File: config.mk
export PLATFORM = asap7
export DESIGN_NAME = settle_timer
export DESIGN_NICKNAME = d
export VERILOG_FILES = /design/src/rtl/gate_chk_pkg.sv /design/src/rtl/xnor_resp_checker_settle_timer.sv
export SDC_FILE = /design/constraint.sdc
export NUM_CORES = 1
export LEC_CHECK = 0
export BUFFER_PORTS_ARGS = -buffer_cell BUFx3_ASAP7_75t_R
export CORE_AREA = 1 1 5.1 5.3
export CORNER = TC
export CTS_CLUSTER_SIZE = 28
export DETAILED_ROUTE_END_ITERATION = 10
export DIE_AREA = 0 0 6.1 6.3
export GPL_TIMING_DRIVEN = 0
export PLACE_DENSITY = 0.43
export SLEW_MARGIN = 20
export SYNTH_ARGS = -nofsm -noshare
export SYNTH_HDL_FRONTEND = slang
export SYNTH_SLANG_ARGS = --single-unit
File: constraint.sdc
# times in ps, capacitances in fF
create_clock -name clk -period 180 [get_ports clk]
set_input_delay 27 -clock clk [delete_from_list [all_inputs] [get_ports clk]]
set_output_delay 27 -clock clk [all_outputs]
set_load 2 [all_outputs]
File: src/rtl/gate_chk_pkg.sv
// Shared definitions for the gate-test response checker: FSM encoding and settle counter width.
package gate_chk_pkg;
    localparam int SET_W = 4;

    typedef enum logic [1:0] {
        ST_IDLE = 2'd0,
        ST_RUN  = 2'd1,
        ST_DONE = 2'd2
    } state_t;
endpackage

File: src/rtl/xnor_resp_checker_settle_timer.sv
// Down-counter that measures how long the current input vector has been stable.
module settle_timer
    import gate_chk_pkg::*;
(
    input  logic             clk,
    input  logic             rst,
    input  logic             load,
    input  logic [SET_W-1:0] ld_val,
    output logic             expired
);

    logic [SET_W-1:0] cnt_q;

    // Free-running between loads; every entry to checking reloads it, so idling is harmless.
    always_ff @(posedge clk) begin
        if (rst) begin
            cnt_q <= '0;
        end else if (load) begin
            cnt_q <= ld_val;
        end else if (cnt_q != '0) begin
            cnt_q <= cnt_q - 1'b1;
        end
    end

    assign expired = (cnt_q == '0);

endmodule

==> results.cfg, run 1 <==
[synth]
syn_area_um2 = 3.18
synth-seq-area-share_pct = 36.7
yosys_warnings = 1
netlist_instances = 24
syn_area_per_cell_um2 = 0.132
ys_types = 10
ys_ff_latch = 4
synth_nets = 31

[route]
first_pass_iters = 1
wl_per_cell_um = 0.910
final_antenna_net_count = 0
drc = 0
drt_iter0_drc = 0
routed_wl_um = 61
vias = 270
viasPerCell = 4.03

[cells_and_area]
final_cells = 67
post_route_cells_drive_above_1_share_pct = 48.6
top_regs = cnt_q (4)
nets = 46
stdcell_area_um2 = 5.21
largest_reg_flops = 4
area_delta_synth_final_pct = 63.8
final_common_cell = BUFx3
regMostFlops = cnt_q
antenna_cells = 0
layout_common_cells = BUFx3, AOI21x1, BUFx2, DFFHQNx1

[timing]
setup_viol = 0
fin_ws_ps = 1.38
finalHoldViolCount = 0
relSlewSlack_pct = 88.1
tns_ps = 0
post-route-period-util_pct = 99.2
period_needed_ps = 179
worst_pin_slew_ps = 38.1
finClkSkew_ps = 1.62
clock.fmax_mhz = 5600
rsz0062_at_grt = true
report.final.slew_viol_count = 0

[clocking]
cts.sinks = 4
path_clk_slew_ps = 11
clockBufferDepth = 2
root_buffer = BUFx2
cts_tree = built
cts_made_buffers = 3
htreeDepth = 1
clock_latency_ps = 35
hold_buffers = 0

[worst_setup_path]
worstSetupPathType = reg2out
worstPathArrival_ps = 152
critPathBufInv = 1
endpoint_kind = output pin
path_max_fanout = 3
cp.required_ps = 153
reg2reg_from = cnt_q[0]
ff2ff_setup_slack_ps = 18
worstSetupStartpointType = flip-flop
slowest_delay_ps = 53
cp_top_family = flip-flops
crit_path_top_delay_cell = DFFHQNx1
reg2regPathDepth = 4
timing.rr.end = cnt_q[1]
path_cells = AND4x2 -> BUFx6f

[placement]
dp_hpwl_um = 43.2
dp.cells = 60
io_buffers = 6
place_ws_ps = 16.4
dpl_cell_area_um2 = 4.58
place_congestion = 0.457

[hold_path]
hold_depth = 2
worstHoldStart = rst
hold_end = cnt_q[1]
hp-class = in2reg

[power]
finalPower_mw = 0.0808
p_comb_share_pct = 28.2
switching_share_pct = 27.1
p_seq_share_pct = 37.1
leakagePower_nw = 3.88
cellPowerDensity_nw_per_um2 = 15500
switching_power_mw = 0.0219
vdd_ir_drop_max_mv = 2.93
p_int_mw = 0.0589
power.share.clock_pct = 34.7

[job]
cap_violations = 0

[floorplan]
core-area_um2 = 16.4
initial_core_util_pct = 19.4
ios = 8
dieHeight_um = 6.30
row_count = 15
die_w_um = 6.10
dieArea_um2 = 38.4

[run_status]
status = complete, no violations

[grt]
grt_max_degree = 9
grt_pass1_wl_um = 104
overflow = 0
grt_pass1_vias = 278
grtUsageTotal_pct = 2.44
==> cells in the mapped netlist (all sizes together) <==
cell	instances	area (um2)
OR3	3	0.262
AND3	1	0.0875
INV	3	0.131
AOI21	5	0.583
NAND2	3	0.262
BUF	1	0.0729
DFFHQN	4	1.17
OA31	1	0.219
XOR2	1	0.160
AND4	2	0.233
==> worst max-delay path by stage <==
| stage | from | end | slack, ps | cells past startpoint |
|---|---|---|---|---|
| 6_report | cnt_q[1] | expired | 1 | 2 |
| 5_1_grt | cnt_q[2] | expired | -4 | 2 |
| 4_1_cts | cnt_q[2] | expired | 0.03 | 2 |
| 3_5_place_dp | cnt_q[1] | cnt_q[1] | 16 | 3 |
| 3_3_place_gp | cnt_q[1] | cnt_q[1] | 16 | 3 |
| 2_1_floorplan | cnt_q[0] | cnt_q[0] | 19 | 3 |
==> per-layer routing <==
metal	routed length, um	GRT usage [%]
M2	21	3.99
M4	8	3.33
M6	0	0
M3	26	3.58
M5	4	1.63
M7	0	0
==> cell type report <==
class	count	area (um2)
Sequential cell	4	1.17
Clock buffer	3	0.219
Tap cell	30	0.875
Timing Repair Buffer	10	0.933
Fill cell	85	11.2
Buffer	1	0.0729
Multi-Input combinational cell	16	1.81
Inverter	3	0.131
==> power groups by stage <==
stage               combinational, mW  clock, mW  sequential, mW
global route                   0.0238     0.0298          0.0302
global placement               0.0169          0          0.0324
detailed placement             0.0170          0          0.0323
finish                         0.0228     0.0280          0.0300
floorplan                      0.0116          0          0.0320
CTS                            0.0217     0.0283          0.0300
==> per-stage QoR <==
step,hold slack (ps),util (%)
after floorplan,21.7,-
final,6.48,31.7
after CTS,6.10,31.4
after detailed placement,44.0,27.9
after global routing,6.14,31.7
after global placement,43.7,27.9
==> cell families (layout without fill, tap and decap cells) <==
group | after synthesis | count (layout) | synth area share, %
xor+xnor | 1 | 1 | 5.05
simple gates | 9 | 9 | 26.6
compound gates | 6 | 6 | 25.2
buf+inv | 4 | 17 | 6.42
flops | 4 | 4 | 36.7
==> what timing repair did <==
| action | CTS | global route |
|---|---|---|
| pin swaps | 0 | 1 |
| setup buffers | 4 | 0 |
| endpoints found under the hold margin | 0 | 0 |
| endpoints found under the setup margin | 1 | 1 |
| resized for setup | 0 | 1 |
==> worst register-to-register path: stages, from the launching register on <==
cell and delay (ps):
DFFHQNx1 53, BUFx3 26, XOR2x2 28, OR3x1 31
AOI21x1 13
No activity file was read; power rests on OpenSTA's default activity.
==> run 2: changes to the inputs <==
==> constraint.sdc (replaced) <==
# times in ps, capacitances in fF
create_clock -name clk -period 180 [get_ports clk]
set_input_delay 36 -clock clk [delete_from_list [all_inputs] [get_ports clk]]
set_output_delay 36 -clock clk [all_outputs]
set_load 2 [all_outputs]
==> results.cfg, run 2 (synthesis results as in run 1) <==
[grt]
grtUsagem4_pct = 3.33
grt_max_degree = 9
grt_pass1_vias = 286
grt-busiest-layer = M2
overflow = 0
use_m2_pct = 3.99
gr-usage-m3_pct = 3.82
grtUsageTotal_pct = 2.50
grt_pass1_wl_um = 108

[worst_setup_path]
ff2ff_setup_slack_ps = 18
worstSetupStartpointType = flip-flop
timing.rr.end = cnt_q[1]
endpoint_kind = output pin
reg2reg_from = cnt_q[0]
path_max_fanout = 2
reg2regPathDepth = 4
cp.required_ps = 144
worstSetupPathType = reg2out
worstPathArrival_ps = 148

[route]
final_antenna_net_count = 0
drt_iter0_drc = 0
drc = 0
first_pass_iters = 1
viasPerCell = 4.09
wl_per_cell_um = 0.897
routed_wl_um = 61
vias = 278

[timing]
relSlewSlack_pct = 88.1
setup_viol = 1
finClkSkew_ps = 1.50
fin_ws_ps = -4.33
tns_ps = -4.33
post-route-period-util_pct = 102
report.final.slew_viol_count = 0
worst_pin_slew_ps = 38.1
rsz0062_at_grt = true
period_needed_ps = 184
clock.fmax_mhz = 5420
finalHoldViolCount = 0

[clocking]
cts_made_buffers = 3
cts_resized = 0
clockBufferDepth = 2
root_buffer = BUFx2
cts.sinks = 4
cts_tree = built
clock_latency_ps = 35
hold_buffers = 0
htreeDepth = 1
path_clk_slew_ps = 10

[hold_path]
hold_end = cnt_q[1]
hp-class = in2reg
worstHoldStart = rst
hold_depth = 2

[floorplan]
dieArea_um2 = 38.4
core-area_um2 = 16.4
initial_core_util_pct = 19.4
dieHeight_um = 6.30
ios = 8
die_w_um = 6.10
row_count = 15

[power]
p_seq_share_pct = 37.0
switching_power_mw = 0.0219
p_int_mw = 0.0591
leakagePower_nw = 3.88
vdd_ir_drop_max_mv = 2.81
p_comb_share_pct = 28.6
cellPowerDensity_nw_per_um2 = 15500
switching_share_pct = 27.0
power.share.clock_pct = 34.3

[cells_and_area]
nets = 47
area_delta_synth_final_pct = 64.7
fin_util_pct = 31.9
largest_reg_flops = 4
post_route_cells_drive_above_1_share_pct = 50.0
fillers = 88
top_regs = cnt_q (4)
final_common_cell = BUFx3
antenna_cells = 0
regMostFlops = cnt_q
layout_common_cells = BUFx3, AOI21x1, BUFx2, DFFHQNx1

[placement]
io_buffers = 6
place_congestion = 0.457
dp_hpwl_um = 43.2
place_ws_ps = 9.70

[run_status]
violations = setup timing
status = finished, violations left

[job]
cap_violations = 0
[run 2: changes by cell type in the layout (fill, tap and decap cells not counted)]
cell / before / now
BUFx3: 9 / 11
BUFx6f: 1 / 0
[run 2: through the flow]
stage                     total power, mW  hold slack [ps]  cell area [um2]  std cells
after detailed placement           0.0493             53.0             4.58         60
final                              0.0810             15.5             5.23         68
after global placement             0.0492             52.7             4.58         60
after floorplan                    0.0436             30.7             3.18         24
after global routing               0.0841             15.2             5.23         68
after CTS                          0.0815             15.1             5.23         68
[run 2: worst max path at each step]
| stage | startpoint | endpoint | slack [ps] | cells past startpoint |
|---|---|---|---|---|
| final | cnt_q[2] | expired | -4 | 2 |
| after global placement | cnt_q[0] | expired | 10 | 2 |
| after detailed placement | cnt_q[0] | expired | 10 | 2 |
| after CTS | cnt_q[2] | expired | -5 | 2 |
| after global routing | cnt_q[2] | expired | -10 | 2 |
| after floorplan | cnt_q[0] | cnt_q[0] | 19 | 3 |
[run 2: what timing repair did]
item / CTS / global route
setup buffers: 5 / 0
endpoints found under the hold margin: 0 / 0
pin swaps: 1 / 0
endpoints found under the setup margin: 1 / 1
[run 2: power groups by stage]
stage / combinational (mW) / clock (mW) / sequential [mW]
floorplan: 0.0116 / 0 / 0.0320
global placement: 0.0169 / 0 / 0.0324
detailed placement: 0.0170 / 0 / 0.0323
CTS: 0.0232 / 0.0283 / 0.0300
global route: 0.0242 / 0.0298 / 0.0302
finish: 0.0232 / 0.0278 / 0.0300
[run 2: worst max-delay path: stages (launching register included)]
cell,delay (ps)
DFFHQNx1,54
AND4x2,38
BUFx3,21
[run 2: layout make-up]
type	count	area, um2	area share [%]
timing repair buffer	11	0.962	18.4
clock buffer	3	0.219	4.18
tap	30	0.875	16.7
buffer	1	0.0729	1.39
sequential	4	1.17	22.3
multi-input combinational	16	1.81	34.5
inverter	3	0.131	2.51
[run 2: metal layers]
| metal | up-vias | wire length, um |
|---|---|---|
| M2 | 143 | 21 |
| M5 | 0 | 4 |
| M4 | 9 | 8 |
| M3 | 15 | 27 |
| M1 | 111 | - |
| M7 | - | 0 |
| M6 | 0 | 0 |
